### config.mk
export PLATFORM = ihp-sg13g2
export DESIGN_NAME = rst_sequencer
export DESIGN_NICKNAME = d
export VERILOG_FILES = /design/src/rtl/rst_sequencer.sv
export SDC_FILE = /design/constraint.sdc
export NUM_CORES = 1
export LEC_CHECK = 0
export BUFFER_PORTS_ARGS = -buffer_cell sg13g2_buf_2
export CELL_PAD_IN_SITES_DETAIL_PLACEMENT = 0
export CELL_PAD_IN_SITES_GLOBAL_PLACEMENT = 1
export CORE_ASPECT_RATIO = 1.2
export CORE_MARGIN = 22
export CORE_UTILIZATION = 38
export DETAILED_ROUTE_END_ITERATION = 7
export PLACE_DENSITY = 0.85
export SETUP_SLACK_MARGIN = 0.3
export SYNTH_ARGS = -nofsm -noshare
export SYNTH_HDL_FRONTEND = slang
export SYNTH_SLANG_ARGS = --single-unit
### constraint.sdc
create_clock -name clock -period 1 [get_ports clock]
set_input_delay 0.2 -clock clock [delete_from_list [all_inputs] [get_ports clock]]
set_output_delay 0.2 -clock clock [all_outputs]
set_load 0.02 [all_outputs]
### src/rtl/rst_sequencer.sv
// Staged system reset sequencer: merges board reset, watchdog bite and a keyed
// software reset into periph_reset/cpu_reset, with a readable cause register.
// Optional feature macro: RST_SW_RESET_EN (software key write 16'h5A5A acts as a trigger).
//
// state | meaning
// ------+-------------------------------------------------------------
// RUN   | both resets released, waiting for a trigger
// SEQ   | sequencing; cnt counts edges since the trigger edge
module rst_sequencer #(
    parameter int PERIPH_HOLD = 4,
    parameter int CPU_LAG     = 2
) (
    input  logic        clock,
    input  logic        reset,
    input  logic        wdt_bite,
    input  logic        cs,
    input  logic        we,
    input  logic [15:0] wdata,
    output logic [15:0] rdata,
    output logic        periph_reset,
    output logic        cpu_reset
);

    typedef enum logic {
        RUN = 1'b0,
        SEQ = 1'b1
    } state_t;

    localparam logic [7:0]  HOLD_END = 8'(PERIPH_HOLD);
    localparam logic [7:0]  SEQ_END  = 8'(PERIPH_HOLD + CPU_LAG);
    localparam logic [15:0] KEY_SW   = 16'h5A5A;
    localparam logic [15:0] KEY_CLR  = 16'hC1EA;

    state_t      state;
    logic [7:0]  cnt;
    logic [7:0]  cnt_inc;
    logic        wdt_q;
    logic        por;
    logic        wdt_seen;
    logic        sw_seen;
    logic [3:0]  count;
    logic        wdt_rise;
    logic        key_hit;
    logic        clear_hit;
    logic        event_hit;
    logic        start;

    always_comb begin
        wdt_rise  = wdt_bite & ~wdt_q;
        clear_hit = cs & we & (wdata == KEY_CLR);
`ifdef RST_SW_RESET_EN
        // Key writes only count in RUN; during SEQ they are dropped entirely.
        key_hit   = cs & we & (wdata == KEY_SW) & (state == RUN);
`else
        key_hit   = 1'b0;
`endif
        event_hit = wdt_rise | key_hit;
        start     = (state == RUN) & event_hit;
        cnt_inc   = cnt + 8'd1;
    end

    always_ff @(posedge clock) begin
        if (reset) begin
            state        <= SEQ;
            cnt          <= 8'd0;
            periph_reset <= 1'b1;
            cpu_reset    <= 1'b1;
            wdt_q        <= 1'b1;
            por          <= 1'b1;
            wdt_seen     <= 1'b0;
            sw_seen      <= 1'b0;
            count        <= 4'd0;
        end else begin
            wdt_q <= wdt_bite;

            case (state)
                RUN: begin
                    if (start) begin
                        state        <= SEQ;
                        cnt          <= 8'd0;
                        periph_reset <= 1'b1;
                        cpu_reset    <= 1'b1;
                    end
                end
                SEQ: begin
                    cnt <= cnt_inc;
                    if (cnt_inc == HOLD_END)
                        periph_reset <= 1'b0;
                    if (cnt_inc == SEQ_END) begin
                        cpu_reset <= 1'b0;
                        state     <= RUN;
                    end
                end
                default: state <= RUN;
            endcase

            // Clear takes effect first, then this edge's events are recorded.
            por      <= por & ~clear_hit;
            wdt_seen <= (wdt_seen & ~clear_hit) | wdt_rise;
            sw_seen  <= (sw_seen & ~clear_hit) | key_hit;
            if (clear_hit)
                count <= event_hit ? 4'd1 : 4'd0;
            else if (event_hit && count != 4'hF)
                count <= count + 4'd1;
        end
    end

    assign rdata = {8'h00, count, 1'b0, sw_seen, wdt_seen, por};

endmodule
==> summary.md, run 1 <==
| Metric | Value |
|---|---|
| Wire length on Metal3 | `1717 um` |
| Number of warnings reported in the yosys synthesis log | `1` |
| Worst R2R Setup Slack | `150 ps` |
| Worst-case setup margin in the final layout | `153.6 ps` |
| Setup tns final | `0 ps` |
| Xor/xnor share of the synthesized area | `0.02332` |
| HPWL reported at the end of detailed placement | `3063 um` |
| Leak | `146.5 nW` |
| Top post-synthesis cells by area | `sg13g2_dfrbpq_1 50%, sg13g2_buf_1 5.8%, sg13g2_o21ai_1 4.9%` |
| Overall die height | `120.8 um` |
| Length of the first detailed-routing pass in iterations | `4` |
| PnR Total Power | `1.569 mW` |
| Syn-to-layout area delta | `46.16%` |
| Final setup violation count | `0` |
| Share of cells above drive strength 1 | `0.3418` |
| Post-layout min period | `846.4 ps` |
| Arrival time at the worst endpoint | `920 ps` |
| Clock transition at the register clock pins on the worst setup and hold paths after CTS | `40 ps` |
| Worst slew slack as a fraction of its limit | `0.9263` |
| Number of buffers created by CTS | `5` |
| Detailed-routing wirelength on Metal2 | `2399 um` |
| Post-cts hold buffer count | `0` |
| Cell count of the worst hold path | `2` |
| Worst Setup Start Kind | `register` |
| DRC violation count after routing | `0` |
| Fraction of synthesized cell area taken by the top area cell type | `0.4985` |
| ANT nets after route | `0` |
| Result of the run | `complete, no violations` |
| Commonest non-fill, non-tap cell in the layout | `sg13g2_buf_1` |
| Critical Path, Cell by Cell | `nor2b_2, nand4_1, nor2_1, nor3_2` |
| Initial Utilization | `0.3868` |
| WP data required | `1070 ps` |
| Well-tap cell count | `0` |
| Flip-flop and latch count after synthesis | `19` |
| Via count | `958` |
| Number of max-cap violations | `0` |
| TritonCTS Sinks | `19` |
| Total of buffers placed on input and output ports | `29` |
| Most frequent cells in the layout | `26 x sg13g2_buf_1, 22 x sg13g2_buf_2, 19 x sg13g2_tiehi` |
| DRT iter0 DRCs | `62` |
| Max stage delay cell, worst path | `sg13g2_nand4_1` |
| Reg-to-reg endpoint | `count[2]` |
| Peak supply drop | `9.909 mV` |
| Sum of routed wire length over all layers | `4161 um` |
| Maximum number of buffers from clock root to sink | `2` |
| Post-synthesis cell type with the largest combined area | `sg13g2_dfrbpq_1` |
| Via count normalized by instance count | `4.888` |
| Skew-Pair Late Insertion Delay | `180 ps` |
| Worst hold-check path type | `in -> reg` |
| Gate Count Post-Synth | `121` |
| Horizontal die dimension | `108.0 um` |
| Global-route wire length before repair | `6141 um` |
| Post-synthesis mux area share | `0.01944` |
| Die area | `13,040 um^2` |
| Netlist area before placement | `1867 um^2` |
| Share of the synthesized area in compound gates (AO/OA/AOI/OAI) | `0.1186` |
| Synthesized area divided by synthesized cell count | `15.43 um^2` |
| Share of synthesized area occupied by flip-flops and latches | `0.4985` |
| Cell at the root of the clock tree | `sg13g2_buf_4` |
| Overall global routing resource usage | `0.04499` |
| Basic-gate share of the synthesized area counting and, or, nand and nor cells | `0.2536` |
| Largest net degree at the start of global routing | `8` |
| Final antenna diode count | `0` |
| Core Region | `4826 um^2` |
| Length of routed Metal4 wiring | `44 um` |
| Beginning of the worst hold path | `reset` |
| Final nets | `216` |
| Areal power density over the cells | `574.9 nW/um^2` |
| Crit path max fanout | `7` |
| Kind of cell adding the most delay to the critical path | `simple AND/OR/NAND/NOR gates` |
| Via count of the first global-routing pass | `960` |
| Final core utilization | `0.5654` |
| Worst path buffer plus inverter count | `0` |
| Count of final max-slew check failures | `0` |
| Transition time at the pin with the least slew margin | `184.9 ps` |
| Endpoint of the worst hold-timing path | `count[0]` |
| Pre-CTS setup slack | `-32.54 ps` |
| Critical path capture point type | `register` |
| RSZ-0062 raised after global routing | `true` |
| Max Clock Skew | `2.906 ps` |
| Final number of hold-violating endpoints | `0` |
| Max-fanout violation count | `0` |
| Highest achievable clock rate | `1181 MHz` |
| Final cycle utilization of the critical path | `0.8464` |
| I/O pin total | `39` |
| CTS H-tree depth | `2` |
| Cell variety after synth | `28` |
| Routability Congestion | `0.5617` |
| Critical R2R Launch | `wdt_q` |
| R2R depth | `4` |
| Dominant combinational cell family by area after synthesis | `simple AND/OR/NAND/NOR gates` |
| Delay contributed by the slowest stage of the critical path | `210 ps` |
| Path type of the worst setup path | `reg -> reg` |
| CTS tree | `done` |
| Antenna violations before repair | `0` |
| Total overflow reported by the global router | `0` |
| Routed WL per cell | `21.23 um` |
| Row count | `20` |
[layer usage]
| layer | track usage | part of all wire | up-vias |
|---|---|---|---|
| Metal5 | 0 | 0 | - |
| Metal4 | 0 | 0.011 | 0 |
| Metal3 | 0.06856 | 0.41 | 10 |
| Metal2 | 0.1172 | 0.58 | 416 |
| Metal1 | - | - | 532 |
[cells by family after synthesis]
group           count (synthesis)
buf+inv                        22
xor+xnor                        3
flops                          19
other cells                     2
mux                             2
simple gates                   51
compound gates                 22
[report_power, final]
group	switching [mW]	internal [mW]
sequential	0.00935	1.03
combinational	0.0740	0.0697
clock	0.174	0.209
[sequential cells by signal, summed over array words and instances, names as in the netlist]
name,count
cnt,8
count,4
cpu_reset,1
periph_reset,1
por,1
state,1
sw_seen,1
wdt_q,1
wdt_seen,1
[Yosys cell counts]
cell type and n:
sg13g2_or2_2 1, sg13g2_nand3b_1 1, sg13g2_nand3_1 4, sg13g2_nand2b_1 1, sg13g2_mux2_1 2, sg13g2_nor2_1 10, sg13g2_buf_1 15, sg13g2_nor4_1 1
sg13g2_o21ai_1 10, sg13g2_inv_1 7, sg13g2_and4_1 1, sg13g2_tiehi 1, sg13g2_xnor2_1 2, sg13g2_nor2b_2 1, sg13g2_dfrbpq_1 19, sg13g2_nand4_1 5
sg13g2_a221oi_1 2, sg13g2_nor2b_1 6, sg13g2_a21o_1 3, sg13g2_xor2_1 1, sg13g2_and3_1 2, sg13g2_nor3_1 2, sg13g2_nor4_2 1, sg13g2_and2_1 5
sg13g2_a21oi_1 7, sg13g2_tielo 1, sg13g2_nand2_1 9, sg13g2_or2_1 1
[through the flow]
step / hold WS, ps / cells / instance area (um^2)
finish: 155.9 / 196 / 2729
floorplan: 248.4 / 147 / 2094
detailed placement: 270.4 / 165 / 2261
CTS: 154.0 / 186 / 2551
global placement: 267.0 / 165 / 2261
global route: 152.8 / 196 / 2729
[final cells by class]
class,instances,area (um^2)
Fill cell,280,2097
Sequential cell,19,959.8
Multi-Input combinational cell,78,834.6
Timing Repair Buffer,56,600.6
Tie cell,28,203.2
Clock buffer,7,87.09
Inverter,7,38.10
Clock inverter,1,5.443
[how the worst max path moves through the flow]
| stage | start | endpoint | slack [ps] | cells after the start |
|---|---|---|---|---|
| 2_1_floorplan | wdata[12] | count[0] | 110 | 4 |
| 3_3_place_gp | wdata[12] | count[0] | -1 | 5 |
| 3_5_place_dp | wdata[12] | count[0] | -30 | 5 |
| 4_1_cts | cnt[4] | cpu_reset | 170 | 4 |
| 5_1_grt | wdt_q | count[2] | 120 | 4 |
| 6_report | wdt_q | count[2] | 150 | 4 |
[what timing repair did]
action / 4_1_cts / 5_1_grt
resized for setup: 18 / 16
endpoints found under the setup margin: 22 / 26
setup buffers: 13 / 10
pin swaps: 20 / 12
gates cloned: 0 / 0
Note: power is estimated with default switching activity, not from simulation.
==> inputs of run 2 (changes only) <==
Clock period 1 ns to 0.8 ns, I/O delays scaled along.
==> run 2 against run 1 <==
Die area did not move. Largest cell class unchanged. Core utilization rose by 3.7 points. Final cell count rose by 6.6%. Largest power group unchanged. Highest routed layer is now Metal5. The flow now finishes with violations (negative setup slack).
==> summary.md, run 2 (synthesis gave the netlist of run 1 again) <==
| Metric | Value |
|---|---|
| Areal power density over the cells | `678.0 nW/um^2 (+18%)` |
| Violated checks | `negative setup slack` |
| HPWL reported at the end of detailed placement | `3253 um (+6.2%)` |
| Max-fanout violation count | `0 (unchanged)` |
| Final nets | `230 (+6.5%)` |
| Transition time at the pin with the least slew margin | `168.1 ps (-16.79 ps)` |
| CTS H-tree depth | `2 (unchanged)` |
| WP data required | `870 ps (-200 ps)` |
| Length of the first detailed-routing pass in iterations | `3 (-1)` |
| Arrival time at the worst endpoint | `930 ps (about the same)` |
| Via count | `1,043 (+8.9%)` |
| Post-route cell area | `2908 um^2 (+6.6%)` |
| Highest achievable clock rate | `1166 MHz (-1.3%)` |
| DRC violation count after routing | `0 (unchanged)` |
| Critical Path, Cell by Cell | `nor4_2, and4_1, nand2_2, a21o_1` |
| Final antenna diode count | `0 (unchanged)` |
| Number of max-cap violations | `0 (unchanged)` |
| Number of buffers created by CTS | `5 (unchanged)` |
| Largest regs | `cnt x8, count x4` |
| Routability Congestion | `0.5625 (+0.14%)` |
| Commonest non-fill, non-tap cell in the layout | `sg13g2_buf_1` |
| Leak | `141.1 nW (-3.7%)` |
| Routed WL per cell | `21.47 um (+1.1%)` |
| Well-tap cell count | `0 (unchanged)` |
| Final cycle utilization of the critical path | `1.072 (+0.2254)` |
| Worst R2R Setup Slack | `-60 ps (-210 ps)` |
| Die area | `13,040 um^2 (unchanged)` |
| Count of final max-slew check failures | `0 (unchanged)` |
| Via count normalized by instance count | `4.990 (+2.1%)` |
| Register with the highest flop count | `cnt` |
| Global-route wire length before repair | `6552 um (+6.7%)` |
| DRT iter0 DRCs | `58 (-6.5%)` |
| Total overflow reported by the global router | `0 (unchanged)` |
| Antenna violations before repair | `0 (unchanged)` |
| Total of buffers placed on input and output ports | `29 (unchanged)` |
| Overall global routing resource usage | `0.04812 (+0.003137)` |
| Share of cells above drive strength 1 | `0.3684 (+0.02658)` |
| Source of the critical timing path | `cnt[3]` |
| Most frequent cells in the layout | `34 x sg13g2_buf_1, 25 x sg13g2_buf_2, 19 x sg13g2_tiehi` |
| Final core utilization | `0.6026 (+0.03722)` |
| Row count | `20 (unchanged)` |
| Crit path max fanout | `3 (-4)` |
| Result of the run | `complete, but fails checks` |
| Final number of hold-violating endpoints | `0 (unchanged)` |
| Delay contributed by the slowest stage of the critical path | `200 ps (about the same)` |
| Initial Utilization | `0.3868 (unchanged)` |
| I/O pin total | `39 (unchanged)` |
| RSZ-0062 raised after global routing | `true` |
| Reg-to-reg endpoint | `cpu_reset` |
| Placement Cell Area | `2388 um^2 (+5.6%)` |
| Via count of the first global-routing pass | `1,012 (+5.4%)` |
| PnR Total Power | `1.972 mW (+26%)` |
| Cell at the root of the clock tree | `sg13g2_buf_4` |
| Worst hold-check path type | `in -> reg` |
| Sum of routed wire length over all layers | `4487 um (+7.8%)` |
| Pre-CTS setup slack | `-188.5 ps (-156.0 ps)` |
| TritonCTS Sinks | `19 (unchanged)` |
| Number of flip-flops in the largest register | `8 (unchanged)` |
| Path type of the worst setup path | `reg -> reg` |
| Syn-to-layout area delta | `55.78%` |
| Horizontal die dimension | `108.0 um (unchanged)` |
| Overall die height | `120.8 um (unchanged)` |
| Critical path capture point type | `register` |
| Worst slew slack as a fraction of its limit | `0.9330 (+0.006697)` |
| Peak supply drop | `5.428 mV (-45%)` |
| Final setup violation count | `7 (+7)` |
| CTS tree | `done` |
| R2R depth | `4 (unchanged)` |
| Kind of cell adding the most delay to the critical path | `simple AND/OR/NAND/NOR gates` |
| Max stage delay cell, worst path | `sg13g2_dfrbpq_2` |
| Core Region | `4826 um^2 (unchanged)` |
| ANT nets after route | `0 (unchanged)` |
| Largest net degree at the start of global routing | `9 (+1)` |
| Cell count of the worst hold path | `2 (unchanged)` |
| Post-layout min period | `857.4 ps (+11.00 ps)` |
| Capturing element of the worst setup path | `cpu_reset` |
| Skew-Pair Late Insertion Delay | `190 ps (about the same)` |
| Worst path buffer plus inverter count | `0 (unchanged)` |
| Max Clock Skew | `7.998 ps (+5.092 ps)` |
| Clock transition at the register clock pins on the worst setup and hold paths after CTS | `50 ps (about the same)` |
| Critical R2R Launch | `cnt[3]` |
| Maximum number of buffers from clock root to sink | `2 (unchanged)` |
| Worst Setup Start Kind | `register` |
| Setup tns final | `-182.1 ps (-182.1 ps)` |
| Worst-case setup margin in the final layout | `-57.45 ps (-211.0 ps)` |
| Critical path depth | `4 (unchanged)` |
==> run 2: how the worst min path moves through the flow <==
| stage | startpoint | end | slack, ps |
|---|---|---|---|
| 2_1_floorplan | sw_seen | sw_seen | 250 |
| 6_report | reset | cnt[4] | 150 |
| 4_1_cts | reset | cnt[4] | 140 |
| 3_5_place_dp | sw_seen | sw_seen | 260 |
| 3_3_place_gp | sw_seen | sw_seen | 270 |
| 5_1_grt | reset | cnt[4] | 160 |
==> run 2: metrics by stage <==
stage / cells / hold WS [ps]
floorplan: 147 / 248.4
global placement: 182 / 268.8
detailed placement: 182 / 262.9
CTS: 199 / 143.8
global route: 209 / 157.7
finish: 209 / 150.5
==> run 2: report_power, final <==
part | switching, mW | internal (mW)
Clock | 0.228 | 0.248
Sequential | 0.0127 | 1.29
Combinational | 0.0964 | 0.0968
Total | 0.337 | 1.63
==> run 2: area by class of cell <==
| cell class | instances | area [um^2] |
|---|---|---|
| fill | 260 | 1918 |
| clock buffer | 6 | 79.83 |
| tie | 28 | 203.2 |
| sequential | 19 | 959.8 |
| clock inverter | 1 | 5.443 |
| inverter | 7 | 38.10 |
| timing repair buffer | 70 | 771.1 |
| multi-input combinational | 78 | 851.0 |
==> run 2: worst reg2reg max path: cells and delay by family, from the launching register on <==
kind               cells  stage delay, ps
AOI/OAI and AO/OA      1             110
DFF                    1             200
and+or+nand+nor        3             440
==> run 2: timing repair <==
action                     in CTS  in global routing
gates resized for setup        27                 18
setup endpoints to repair      27                 27
setup buffers                  10                 10
hold buffers                    0                  0
pin swaps                      16                 16
==> run 2: routing by layer <==
layer   share of wire  vias up  wire [um]  global-route usage
Metal5        0.00067        -          3                   0
Metal2           0.59      465       2658              0.1317
Metal3           0.39       17       1756             0.06856
Metal1              -      559          -                   -
Metal4          0.016        2         70                   0
